## src/rtl/fifo_pkg.sv

```systemverilog
// Shared types and sizing helpers for the synchronous FIFO.
package fifo_pkg;

  // Read-side behaviour selected by the FWFT parameter.
  typedef enum logic {
    MODE_REGISTERED = 1'b0,
    MODE_FWFT       = 1'b1
  } fifo_mode_e;

  // Pointer and occupancy-counter widths derived from the capacity.
  typedef struct packed {
    int ptr_w;
    int cnt_w;
  } fifo_widths_t;

  // Pointers index 0..DEPTH-1; the counter must also represent DEPTH itself.
  function automatic fifo_widths_t fifo_widths(input int depth);
    fifo_widths_t w;
    w.ptr_w = (depth > 1) ? $clog2(depth) : 1;
    w.cnt_w = $clog2(depth + 1);
    return w;
  endfunction

endpackage

```

## src/rtl/fifo_mem.sv

```systemverilog
// FIFO storage: DEPTH x DSIZE, one synchronous write port, one
// asynchronous read port, contents deliberately not reset.
module fifo_mem #(
  parameter int DSIZE = 8,
  parameter int DEPTH = 16,
  parameter int AW    = 4
) (
  input  logic             clk,
  input  logic             we_i,
  input  logic [AW-1:0]    waddr_i,
  input  logic [DSIZE-1:0] wdata_i,
  input  logic [AW-1:0]    raddr_i,
  output logic [DSIZE-1:0] rdata_o
);

  logic [DSIZE-1:0] mem_q [DEPTH];

  // Store the write word on an accepted write.
  always_ff @(posedge clk) begin
    if (we_i) begin
      mem_q[waddr_i] <= wdata_i;
    end
  end

  assign rdata_o = mem_q[raddr_i];

endmodule

```

## src/rtl/sync_fifo.sv

```systemverilog
// Single-clock FIFO with occupancy flags, sticky overflow/underflow and a
// choice of first-word-fall-through or registered read data.
module sync_fifo
  import fifo_pkg::*;
#(
  parameter int DSIZE     = 8,
  parameter int DEPTH     = 16,
  parameter int AFULL_TH  = 12,
  parameter int AEMPTY_TH = 4,
  parameter int FWFT      = 1
) (
  input  logic                         clk,
  input  logic                         rst,
  input  logic                         winc,
  input  logic [DSIZE-1:0]             wdata,
  output logic                         wfull,
  input  logic                         rinc,
  output logic [DSIZE-1:0]             rdata,
  output logic                         rvalid,
  output logic                         rempty,
  output logic                         afull,
  output logic                         aempty,
  output logic [$clog2(DEPTH+1)-1:0]   count,
  output logic                         overflow,
  output logic                         underflow
);

  localparam fifo_widths_t WID  = fifo_widths(DEPTH);
  localparam int           PW   = WID.ptr_w;
  localparam int           CW   = WID.cnt_w;
  localparam fifo_mode_e   MODE = (FWFT != 0) ? MODE_FWFT : MODE_REGISTERED;

  localparam logic [PW-1:0] PTR_LAST  = PW'(DEPTH - 1);
  localparam logic [CW-1:0] CNT_FULL  = CW'(DEPTH);
  localparam logic [CW-1:0] CNT_AFULL = CW'(AFULL_TH);
  localparam logic [CW-1:0] CNT_AEMPT = CW'(AEMPTY_TH);

  logic [PW-1:0]    wptr_q, wptr_d;
  logic [PW-1:0]    rptr_q, rptr_d;
  logic [CW-1:0]    count_q, count_d;
  logic             wfull_q, rempty_q, afull_q, aempty_q;
  logic             overflow_q, underflow_q;
  logic             wr_acc_s, rd_acc_s;
  logic [DSIZE-1:0] mem_rdata_s;

  // Requests are accepted only against the registered full/empty state.
  assign wr_acc_s = winc && !wfull_q;
  assign rd_acc_s = rinc && !rempty_q;

  // Next pointers wrap explicitly at DEPTH-1 so non-power-of-two depths work.
  always_comb begin
    wptr_d  = wptr_q;
    rptr_d  = rptr_q;
    count_d = count_q;
    if (wr_acc_s) begin
      wptr_d = (wptr_q == PTR_LAST) ? '0 : wptr_q + PW'(1);
    end else begin
      wptr_d = wptr_q;
    end
    if (rd_acc_s) begin
      rptr_d = (rptr_q == PTR_LAST) ? '0 : rptr_q + PW'(1);
    end else begin
      rptr_d = rptr_q;
    end
    case ({wr_acc_s, rd_acc_s})
      2'b10:   count_d = count_q + CW'(1);
      2'b01:   count_d = count_q - CW'(1);
      default: count_d = count_q;
    endcase
  end

  // Pointer, occupancy, flag and sticky-error state; flags follow next count.
  always_ff @(posedge clk) begin
    if (rst) begin
      wptr_q      <= '0;
      rptr_q      <= '0;
      count_q     <= '0;
      wfull_q     <= 1'b0;
      rempty_q    <= 1'b1;
      afull_q     <= 1'b0;
      aempty_q    <= 1'b1;
      overflow_q  <= 1'b0;
      underflow_q <= 1'b0;
    end else begin
      wptr_q      <= wptr_d;
      rptr_q      <= rptr_d;
      count_q     <= count_d;
      wfull_q     <= (count_d == CNT_FULL);
      rempty_q    <= (count_d == '0);
      afull_q     <= (count_d >= CNT_AFULL);
      aempty_q    <= (count_d <= CNT_AEMPT);
      overflow_q  <= overflow_q  | (winc & wfull_q);
      underflow_q <= underflow_q | (rinc & rempty_q);
    end
  end

  // Writes presented during reset must not touch storage.
  fifo_mem #(
    .DSIZE (DSIZE),
    .DEPTH (DEPTH),
    .AW    (PW)
  ) u_mem (
    .clk     (clk),
    .we_i    (wr_acc_s && !rst),
    .waddr_i (wptr_q),
    .wdata_i (wdata),
    .raddr_i (rptr_q),
    .rdata_o (mem_rdata_s)
  );

  if (MODE == MODE_FWFT) begin : g_fwft
    // Head word is presented directly; forced to zero while empty so that
    // unwritten storage never leaks out after reset.
    assign rdata  = rempty_q ? '0 : mem_rdata_s;
    assign rvalid = !rempty_q;
  end else begin : g_reg
    logic [DSIZE-1:0] rdata_q;
    logic             rvalid_q;

    // Capture the head word on an accepted read; rvalid flags that one cycle.
    always_ff @(posedge clk) begin
      if (rst) begin
        rdata_q  <= '0;
        rvalid_q <= 1'b0;
      end else begin
        rvalid_q <= rd_acc_s;
        if (rd_acc_s) begin
          rdata_q <= mem_rdata_s;
        end
      end
    end

    assign rdata  = rdata_q;
    assign rvalid = rvalid_q;
  end

  assign wfull     = wfull_q;
  assign rempty    = rempty_q;
  assign afull     = afull_q;
  assign aempty    = aempty_q;
  assign count     = count_q;
  assign overflow  = overflow_q;
  assign underflow = underflow_q;

endmodule

```

## config.mk

```make
export PLATFORM = asap7
export DESIGN_NAME = sync_fifo
export DESIGN_NICKNAME = d
export VERILOG_FILES = /design/src/rtl/fifo_pkg.sv /design/src/rtl/fifo_mem.sv /design/src/rtl/sync_fifo.sv
export SDC_FILE = /design/constraint.sdc
export NUM_CORES = 1
export LEC_CHECK = 0
export BUFFER_PORTS_ARGS = -buffer_cell BUFx4_ASAP7_75t_R
export CAP_MARGIN = 20
export CELL_PAD_IN_SITES_DETAIL_PLACEMENT = 0
export CELL_PAD_IN_SITES_GLOBAL_PLACEMENT = 2
export CORE_ASPECT_RATIO = 0.6
export CORE_MARGIN = 1
export CORE_UTILIZATION = 45
export CORNER = BC
export CTS_CLUSTER_SIZE = 28
export DETAILED_ROUTE_END_ITERATION = 7
export GPL_ROUTABILITY_DRIVEN = 0
export PLACE_DENSITY = 0.84
export SETUP_SLACK_MARGIN = 15.0
export SYNTH_ARGS = -nofsm -noshare
export SYNTH_HDL_FRONTEND = slang
export SYNTH_HIERARCHICAL = 1
export SYNTH_MINIMUM_KEEP_SIZE = 0
export SYNTH_SLANG_ARGS = --single-unit
```

## constraint.sdc

```tcl
# times in ps, capacitances in fF
create_clock -name clk -period 687 [get_ports clk]
set_input_delay 0 -clock clk [delete_from_list [all_inputs] [get_ports clk]]
set_output_delay 0 -clock clk [all_outputs]
set_load 5 [all_outputs]
```

== Word level (Yosys, flattened, before mapping) ==
Memories as Yosys holds them, arrays and structs flattened. A register that Yosys moved wholly into a read port is not among the register bits.
Cells that the tools add are included.

* Register bits: 19
* Bits in latches: 0
* Memory bits (writable): 128
* Memory bits (read-only): 0
* Input port bits: 12
* Output and inout port bits: 20
* Logic and storage cells: 40
* Memories kept: 1

* Add/sub/neg operators: 4
* Multipliers: 0
* Divide/modulo/power cells: 0
* Order comparisons: 2
* Equal/unequal tests: 5
* Shift operators: 0
* Muxes and demuxes: 8
* Bitwise gates (word level): 4
* Reduce and logical (&&, ||, !) cells: 7

{| class="wikitable"
|+ Memories
! name !! depth !! width !! rd ports !! clocked after memory_dff !! write ports !! line !! source
|-
| u_mem.mem_q || 16 || 8 || 1 || 1 || 1 || fifo_mem.sv:16 || <nowiki>logic [DSIZE-1:0] mem_q [DEPTH];</nowiki>
|}

{| class="wikitable"
|+ Operators with widths
! cell !! count
|-
| 4-bit 2-to-1 mux || 4
|-
| 5-bit one-hot mux with 2 select lines || 1
|-
| 4-bit by 1-bit adder with 4-bit output, second input constant || 2
|-
| 4-bit == test, second input constant || 2
|-
| 8-bit 2-to-1 mux || 1
|-
| 5-bit by 1-bit adder with 5-bit output, second input constant || 1
|-
| 5-bit == test, second input constant || 1
|-
| 5-bit by 4-bit >= comparator with 1-bit output, second input constant || 1
|-
| 5-bit by 3-bit less-or-equal comparator with 1-bit output, second input constant || 1
|-
| 5-bit logical NOT || 1
|-
| 5-bit by 1-bit subtractor with 5-bit output, second input constant || 1
|-
| 1-bit logical AND || 3
|-
| 1-bit logical NOT || 3
|-
| 1-bit AND || 2
|-
| 2-bit by 1-bit == test with 1-bit output, second input constant || 1
|-
| 2-bit == test, second input constant || 1
|-
| 1-bit 2-to-1 mux || 2
|-
| 1-bit OR || 2
|}

== Logic depth before layout (Yosys ltp) ==
Gate-level depths: netlist of run 1.

* Word-level depth: 5
* Gate-level depth with buffers: 10
* Mapped depth without buffers: 8

== Cells and area by module ==
The synthesis of run 1 kept the hierarchy.

{| class="wikitable"
|+ Modules (own cells, without submodules)
! module !! times used !! cells each !! area each (µm²) !! seq. area each (µm²)
|-
| fifo_mem || 1 || 694 || 90.250 || 37.325
|-
| sync_fifo || 1 || 117 || 14.740 || 5.540
|}

== Least setup slack after synthesis of run 1 ==
OpenSTA, ideal clock, no wires.

* Kind: register to register
* Start point: reg rempty_q, in the netlist rempty
* End point: reg aempty_q, in the netlist aempty
* Library setup time: 10.1 ps
* Arrival time: 248.7 ps
* Required time: 676.9 ps
* Setup slack: 428.2 ps
* Stages on the path, launching flop included: 9
* Clock period less this slack: 258.8 ps
* Cell sequence: DFFHQNx1 -> AND2x2 -> AND2x2 -> FAx1 -> INVx1 -> OA211x2 -> OR4x1 -> OR4x1 -> OA211x2

* Longest elaborated chain between the ends: 5

{| class="wikitable"
|+ Ends and longest elaborated chain
! item !! line !! source
|-
| start, declared || sync_fifo.sv:41 || <nowiki>logic wfull_q, rempty_q, afull_q, aempty_q;</nowiki>
|-
| start signal, assigned || sync_fifo.sv:89 || <nowiki>rempty_q <= (count_d == '0);</nowiki>
|-
| 1-bit logical NOT (*) || sync_fifo.sv:48 || <nowiki>assign rd_acc_s = rinc && !rempty_q;</nowiki>
|-
| 1-bit logical AND (*) || sync_fifo.sv:48 ||
|-
| 2-bit by 1-bit == test with 1-bit output or 2-bit == test (tied branches) || sync_fifo.sv:65 || <nowiki>case ({wr_acc_s, rd_acc_s})</nowiki>
|-
| 5-bit one-hot mux with 2 select lines (*) || sync_fifo.sv:65 ||
|-
| 5-bit by 3-bit less-or-equal comparator with 1-bit output (*) || sync_fifo.sv:91 || <nowiki>aempty_q <= (count_d <= CNT_AEMPT);</nowiki>
|-
| end signal, assigned || sync_fifo.sv:91 ||
|-
| end, declared || sync_fifo.sv:41 ||
|}

Mark *: on every way between the ends. The rest lies on a longest branch, timed or not.
A chain may end at the register's enable or synchronous reset.

==> results of run 1 <==
## worst max-delay path: cells and delay by family, from the launching register on
kind                   cells  cell delay (ps)
AO/OA/AOI/OAI              2               93
buffers and inverters      3              175
AND/OR/NAND/NOR            2               28
flip-flops                 1               38
## area by class of cell
type	count	area share
tap	86	0.0223
clock buffer	20	0.0398
timing repair buffer	71	0.0564
inverter	92	0.0364
multi-input combinational	504	0.447
sequential	147	0.381
clock inverter	12	0.0171
## cell usage after synthesis (2+ instances only)
library cell,instances,area share
OA33x2,16,0.022
XNOR2x2,11,0.017
AO21x2,8,0.0078
INVx2,3,0.0017
OR5x1,8,0.0089
BUFx6f,25,0.035
DFFHQNx1,147,0.41
OR4x1,7,0.0068
OR2x2,2,0.0017
AO21x1,33,0.027
OA21x2,97,0.094
BUFx12f,4,0.010
BUFx2,23,0.016
INVx1,89,0.037
NAND2x1,165,0.14
AND4x1,3,0.0029
AND3x1,9,0.0075
AND2x2,31,0.026
OA211x2,67,0.074
BUFx3,14,0.012
OR3x1,2,0.0017
NOR2x1,36,0.030
BUFx4f,2,0.0022
AOI21x1,2,0.0022
## flip-flops by register name, indices dropped and copies added, names as in the netlist
name	count
overflow	1
wptr_q	4
afull	1
underflow	1
aempty	1
u_mem/mem_q	128
rptr_q	4
rempty	1
count	5
wfull	1
## logic make-up (layout without fill, tap and decap cells)
group                    after synthesis  in the layout  synth area share
adder cells (fa/ha/maj)                1              1           0.00194
XOR/XNOR                              11             11            0.0168
AND/OR/NAND/NOR                      268            268             0.229
AO/OA/AOI/OAI                        224            224             0.231
flip-flops                           147            147             0.408
buffers and inverters                160            195             0.113
## power by group through the flow
stage	registers, mW	logic (mW)	clock network [mW]
after floorplan	0.422	0.192	0
after global placement	0.426	0.217	0
after detailed placement	0.426	0.220	0
after CTS	0.416	0.226	0.357
after global routing	0.417	0.236	0.367
final	0.415	0.226	0.355
## path summary, 6_finish.rpt
check,startpoint,endpoint
hold / removal,wdata[1],u_mem/mem_q[6][1]
setup reg to reg,rempty,aempty
setup / recovery,rptr_q[1],rdata[0]
hold reg to reg,u_mem/mem_q[6][6],u_mem/mem_q[6][6]
## through the flow
step                hold slack, ps   util
global route                 0.389  0.493
global placement              16.9  0.451
floorplan                     3.58      -
detailed placement            16.9  0.453
CTS                          0.137  0.491
finish                        1.88  0.493
## timing repair
item / in CTS / in global routing
hold endpoints to repair: 147 / 10
hold buffers: 34 / 4
setup buffers: 0 / 0
## per-layer routing
metal,share of wire,up-vias
M7,0,-
M6,0,0
M5,0.018,0
M4,0.081,42
M3,0.42,392
M2,0.48,3865
M1,-,2728
==> key figures, run 1 <==
Pwr
  – Leak pwr: 78.0 nW
  – Power Dens Cells: 8860 mW/mm2
  – Tot Pwr: 0.997 mW
  – Clock Power Share: 0.356
  – Sw Share: 0.290
  – Combinational share of power: 0.227
  – Max VDD drop: 3.04 mV
  – Reg power frac: 0.417
  – Switching power: 0.289 mW
  – Cell internal pwr: 0.708 mW

Yosys
  – Register area share after synthesis: 0.408
  – Mean Syn Cell Area: 0.129 um2
  – Post-Syn Area: 105 um2
  – Synthesis-stage register bit count: 147
  – Synthesized Nets: 824
  – Post-Syn Instances: 811
  – Post-synthesis async set-or-reset flop share: 0
  – Warning count from the yosys run: 33
  – Count of cell types in the netlist: 31
  – Primary FF master, synth: DFFHQNx1

Clock tree
  – CTS max path bufs: 2
  – CTS tree: built
  – H-Tree Depth: 4
  – Worst-path clk slew: 14 ps
  – Total CTS buffers: 17
  – CTS root buf: BUFx4
  – Sink Count: 147
  – Post_cts resized: 0
  – Clock latency on the worst-skew pair: 65 ps

Cells and area
  – Register area: 42.9 um2
  – Area Overhead vs Synth: 7.10%
  – Diode count: 0
  – Cell Count, Final, Fillers Out: 932
  – Most common library cell in the layout ignoring fill and taps: NAND2x1
  – Multi-input gate area: 50.2 um2
  – Commonest cells after routing, fill and taps aside: NAND2x1 (165), DFFHQNx1 (147), OA21x2 (97), INVx1 (88), OA211x2 (67)
  – Nets: 846
  – Final Cell Area: 112 um2
  – Share of post-route cells with drive strength above 1: 0.405
  – FILL cells: 1,104

STA
  – Setup TNS: 0 ps
  – Final count of hold timing violations: 0
  – RSZ-0062 raised after global routing: no
  – Worst-margin pin slew: 159 ps
  – Final setup fails: 0
  – Final period util: 0.611
  – Period minus WS final: 420 ps
  – Final slew viol count: 0
  – Final Worst Setup Slack: 267 ps
  – Layout Skew: 6.03 ps
  – Fmax: 2380 MHz
  – Relative slew slack: 0.502

Setup path
  – CP max stage cell: INVx1
  – CP required: 687 ps
  – R2R setup slack: 399 ps
  – Crit path cell chain: INVx1 > INVx1 > OA211x2 > OA33x2 > AND2x2 > AND2x2 > BUFx4
  – CP Launch Type: flop
  – Crit-path max cell delay: 92 ps
  – Critical path fanouts, max: 34
  – Worst Path Arrival: 420 ps
  – Crit. End Element: output pin
  – Critical path type: reg -> out
  – R2R depth: 8

Global routing
  – M4 Use GR: 0.0230
  – Most Used Layer, Global Route: M2
  – GR Util M3: 0.145
  – First-pass GRT wire length: 3.29 mm
  – Largest net degree at the start of global routing: 51
  – Grt ovf: 0
  – M2 Usage GRT: 0.240
  – Vias in the first global route: 6,166
  – GRT Overall Usage: 0.0870

Place
  – IO Port Bufs: 31
  – Cell area after placement: 103 um2
  – Dpl cells: 862
  – Worst slack, placed: 344 ps
  – Dpl hpwl: 1.45 mm

Drt
  – DR pass1 iterations: 4
  – WL/cell: 2.28 um
  – Drt total wl: 2.13 mm
  – M2 wire length: 1.03 mm
  – Vias: 7,027
  – 1st-iter DRT viols: 204
  – Detail Route Antenna Nets: 0
  – Vias per inst: 7.54
  – Remaining DRCs: 0
  – Routed M3 length: 889 um
  – M4 WL post-DR: 173 um

Status
  – Status: complete, no violations

Floorplan
  – Die H: 13.8 um
  – Starting Density: 0.460
  – IO Pins: 32
  – CORE AREA: 228 um2
  – DIE AREA: 300 um2
  – Die width: 21.7 um
  – Core Rows: 43

Worst hold path
  – Worst Hold Path Cells: 4
  – Hold/Removal Path Class: in -> reg

Run
  – Max Cap Viol: 0
(Power assumes the default switching activity.)
==> run 2: changes to the inputs <==
CORE_UTILIZATION = 37   (was 45)
PLACE_DENSITY = 0.74   (was 0.84)
clock period = 360 ps   (was 687 ps; I/O delays follow)
==> key figures, run 2 (same netlist as run 1, synthesis figures left out) <==
Clock tree
  – Post_cts resized: 0
  – Clock latency on the worst-skew pair: 61 ps
  – CTS tree: built
  – Total CTS buffers: 17
  – H-Tree Depth: 4
  – CTS max path bufs: 2
  – Sink Count: 147
  – Worst-path clk slew: 10 ps
  – CTS root buf: BUFx8

Cells and area
  – Multi-input gate area: 50.2 um2
  – Cell Count, Final, Fillers Out: 935
  – Register area: 42.9 um2
  – FILL cells: 1,334
  – Area Overhead vs Synth: 9.32%
  – Diode count: 0
  – Largest register by flop count: u_mem/mem_q
  – Most common library cell in the layout ignoring fill and taps: NAND2x1
  – Share of post-route cells with drive strength above 1: 0.400
  – Commonest cells after routing, fill and taps aside: NAND2x1 (165), DFFHQNx1 (147), OA21x2 (97), INVx1 (88), OA211x2 (67)
  – Nets: 839
  – Max reg flops: 128

Global routing
  – Largest net degree at the start of global routing: 37
  – Vias in the first global route: 5,925
  – First-pass GRT wire length: 3.31 mm
  – GRT Overall Usage: 0.0761
  – Grt ovf: 0

Pwr
  – Power Dens Cells: 19,300 mW/mm2
  – Leak pwr: 81.1 nW
  – Max VDD drop: 8.30 mV

STA
  – Setup TNS: 0 ps
  – Final period util: 0.916
  – Fmax: 3030 MHz
  – Period minus WS final: 330 ps
  – Relative slew slack: 0.517
  – Layout Skew: 6.54 ps
  – Final setup fails: 0
  – RSZ-0062 raised after global routing: no
  – Worst-margin pin slew: 155 ps
  – Final count of hold timing violations: 0
  – Final slew viol count: 0
  – Final Worst Setup Slack: 30.3 ps

Floorplan
  – IO Pins: 32
  – Core Rows: 48
  – CORE AREA: 281 um2
  – Die H: 15.0 um
  – Starting Density: 0.373
  – DIE AREA: 357 um2
  – Die width: 23.7 um

Setup path
  – CP required: 360 ps
  – CP Launch Type: flop
  – Crit. End Element: output pin
  – Critical path type: reg -> out
  – Critical path fanouts, max: 36
  – Worst Path Arrival: 330 ps

Drt
  – Vias: 6,975
  – WL/cell: 2.36 um
  – DR pass1 iterations: 5
  – Vias per inst: 7.46
  – 1st-iter DRT viols: 199
  – Detail Route Antenna Nets: 0
  – M4 WL post-DR: 129 um
  – Remaining DRCs: 0
  – M2 wire length: 1.11 mm
  – Routed M3 length: 915 um
  – Drt total wl: 2.21 mm

Status
  – Status: complete, no violations

Place
  – Worst slack, placed: 94.1 ps
  – Dpl hpwl: 1.41 mm
  – IO Port Bufs: 31
  – Dpl cells: 876

Run
  – Max Cap Viol: 0

Worst hold path
  – Hold/Removal Path Class: in -> reg
==> run 2: cell count changes in the layout (fill, tap and decap cells not counted), moves of 3 or more <==
cell,change
BUFx6f,+3
BUFx10,-16
BUFx12,+3
BUFx16f,+15
INVx6,-5
BUFx2,-7
BUFx24,+3
==> run 2: cell type report <==
type	count	share of cell area
inverter	92	0.0357
sequential	147	0.373
tap	96	0.0244
clock buffer	32	0.0780
timing repair buffer	64	0.0508
multi-input combinational	504	0.438
==> run 2: timing repair <==
item	CTS	global route
setup endpoints to repair	0	0
hold buffers	27	0
endpoints found under the hold margin	143	0
setup buffers	0	0
==> run 2: worst max-delay path, cell delays in order, from the launching register on <==
cell and delay [ps]:
DFFHQNx1 46, INVx3 34, BUFx6f 34, NAND2x1 8
OA211x2 27, OA33x2 31, AND2x2 17, AND2x2 14
BUFx4 21
==> run 2: stage by stage <==
stage	instance area, um2	utilization	total power [mW]	hold slack, ps
after floorplan	105	-	1.17	3.58
after global placement	104	0.369	1.23	17.9
after detailed placement	104	0.369	1.24	17.6
after CTS	115	0.408	2.23	2.21
after global routing	115	0.408	2.27	3.97
final	115	0.408	2.22	4.48
==> run 2: final timing paths <==
path         startpoint            endpoint  slack (ps)  cells past startpoint
min            wdata[5]  u_mem/mem_q[12][5]           4                      4
max reg2reg      rempty              aempty         101                      9
max           rptr_q[0]            rdata[1]          30                      8
min reg2reg    count[1]            count[1]          42                      1
==> run 2: layer usage <==
| metal | vias to the layer above | track usage | part of all wire |
|---|---|---|---|
| M1 | 2713 | - | - |
| M2 | 3868 | 0.206 | 0.50 |
| M3 | 340 | 0.127 | 0.41 |
| M4 | 54 | 0.0210 | 0.058 |
| M5 | 0 | 0.0197 | 0.021 |
| M6 | 0 | 0 | 0 |
| M7 | - | 0 | 0 |
==> run 2: where the power goes <==
group | leakage (nW) | internal, mW | switching (mW) | total (mW)
sequential | 19.5 | 0.737 | 0.0525 | 0.789
clock | 8.92 | 0.709 | 0.284 | 0.994
combinational | 52.6 | 0.232 | 0.203 | 0.435
total | 81.1 | 1.68 | 0.540 | 2.22
==> run 3: changes to the inputs <==
CORE_ASPECT_RATIO = unset   (was 0.6)
SLEW_MARGIN = 20   (was unset)
==> key figures, run 3 (same netlist as run 1, synthesis figures left out) <==
Floorplan
  – IO Pins: 32
  – Die width: 18.8 um
  – Starting Density: 0.373
  – CORE AREA: 281 um2
  – Die H: 18.8 um
  – Core Rows: 62
  – DIE AREA: 355 um2

Cells and area
  – Largest register by flop count: u_mem/mem_q
  – Max reg flops: 128
  – Share of post-route cells with drive strength above 1: 0.410
  – Most common library cell in the layout ignoring fill and taps: NAND2x1
  – Diode count: 0
  – FILL cells: 1,355
  – Nets: 853
  – Commonest cells after routing, fill and taps aside: NAND2x1 (165), DFFHQNx1 (147), OA21x2 (97), INVx1 (88), OA211x2 (67)
  – Area Overhead vs Synth: 7.79%

Setup path
  – Critical path type: reg -> out
  – CP max stage cell: OA211x2
  – CP required: 360 ps
  – Worst Path Arrival: 315 ps
  – Crit. End Element: output pin
  – Critical path fanouts, max: 32
  – Crit path cell chain: INVx1 > INVx1 > OA211x2 > OA33x2 > AND2x2 > AND2x2 > BUFx4
  – Crit-path max cell delay: 58 ps
  – CP Launch Type: flop

STA
  – Period minus WS final: 315 ps
  – Layout Skew: 4.02 ps
  – Final count of hold timing violations: 0
  – RSZ-0062 raised after global routing: no
  – Final setup fails: 0
  – Relative slew slack: 0.548
  – Fmax: 3170 MHz
  – Setup TNS: 0 ps
  – Worst-margin pin slew: 145 ps
  – Final slew viol count: 0
  – Final period util: 0.876

Pwr
  – Leak pwr: 77.8 nW
  – Power Dens Cells: 16,500 mW/mm2
  – Tot Pwr: 1.86 mW
  – Max VDD drop: 4.32 mV

Global routing
  – Largest net degree at the start of global routing: 55
  – GRT Overall Usage: 0.0719
  – Vias in the first global route: 6,364
  – First-pass GRT wire length: 3.26 mm
  – Grt ovf: 0

Clock tree
  – CTS max path bufs: 2
  – Worst-path clk slew: 12 ps
  – Sink Count: 147
  – Setup bufs post-CTS: 0
  – Total CTS buffers: 17
  – CTS tree: built
  – Clock latency on the worst-skew pair: 62 ps
  – Post_cts resized: 0
  – H-Tree Depth: 4
  – Hold_buf cts: 41
  – CTS root buf: BUFx4

Drt
  – WL/cell: 2.13 um
  – Drt total wl: 2.08 mm
  – Vias per inst: 6.97
  – M2 wire length: 924 um
  – DR pass1 iterations: 4
  – Detail Route Antenna Nets: 0
  – Routed M3 length: 998 um
  – M4 WL post-DR: 118 um
  – Vias: 6,800
  – 1st-iter DRT viols: 162
  – Remaining DRCs: 0

Run
  – Max Cap Viol: 0

Status
  – Status: complete, no violations

Place
  – IO Port Bufs: 31
  – Dpl hpwl: 1.29 mm

Worst hold path
  – Hold/Removal Path Class: in -> reg
## run 3: final cells by class
| class | count | area (um2) | area share |
|---|---|---|---|
| multi-input combinational | 504 | 50.2 | 0.444 |
| clock buffer | 20 | 4.27 | 0.0377 |
| tap | 124 | 3.62 | 0.0320 |
| inverter | 92 | 4.10 | 0.0362 |
| timing repair buffer | 78 | 6.78 | 0.0599 |
| sequential | 147 | 42.9 | 0.379 |
| clock inverter | 11 | 1.31 | 0.0116 |
## run 3: where the power goes
part           switching [mW]  internal (mW)
Clock                   0.277          0.359
Sequential             0.0523          0.734
Combinational           0.201          0.238
Total                   0.531           1.33
## run 3: worst paths after layout
path	from	to	slack, ps	cells past startpoint
max	rptr_q[1]	rdata[2]	45	7
min	wdata[7]	u_mem/mem_q[0][7]	3	4
max reg2reg	wfull	u_mem/mem_q[0][6]	105	7
min reg2reg	u_mem/mem_q[2][1]	u_mem/mem_q[2][1]	45	2
## run 3: through the flow
stage	instances	hold slack (ps)	utilization	area (um2)	worst slack, ps
3_5_place_dp	903	17.4	0.372	105	109
3_3_place_gp	903	17.0	0.372	105	110
4_1_cts	975	0.000805	0.402	113	41.1
2_1_floorplan	811	3.58	-	105	101
6_report	976	3.19	0.403	113	44.7
5_1_grt	976	2.52	0.403	113	28.4
## run 3: routing by layer
layer	vias up	global-route usage	share of wire
M1	2741	-	-
M3	275	0.143	0.48
M5	2	0.0177	0.017
M4	39	0.0167	0.057
M2	3741	0.171	0.44
M7	-	0	0
M6	2	0	0
## run 3: worst max-delay path, delay by kind of cell (launching register included)
kind,cells,cell delay (ps)
AND/OR/NAND/NOR,2,30
flip-flops,1,39
buffers and inverters,3,87
AO/OA/AOI/OAI,2,91
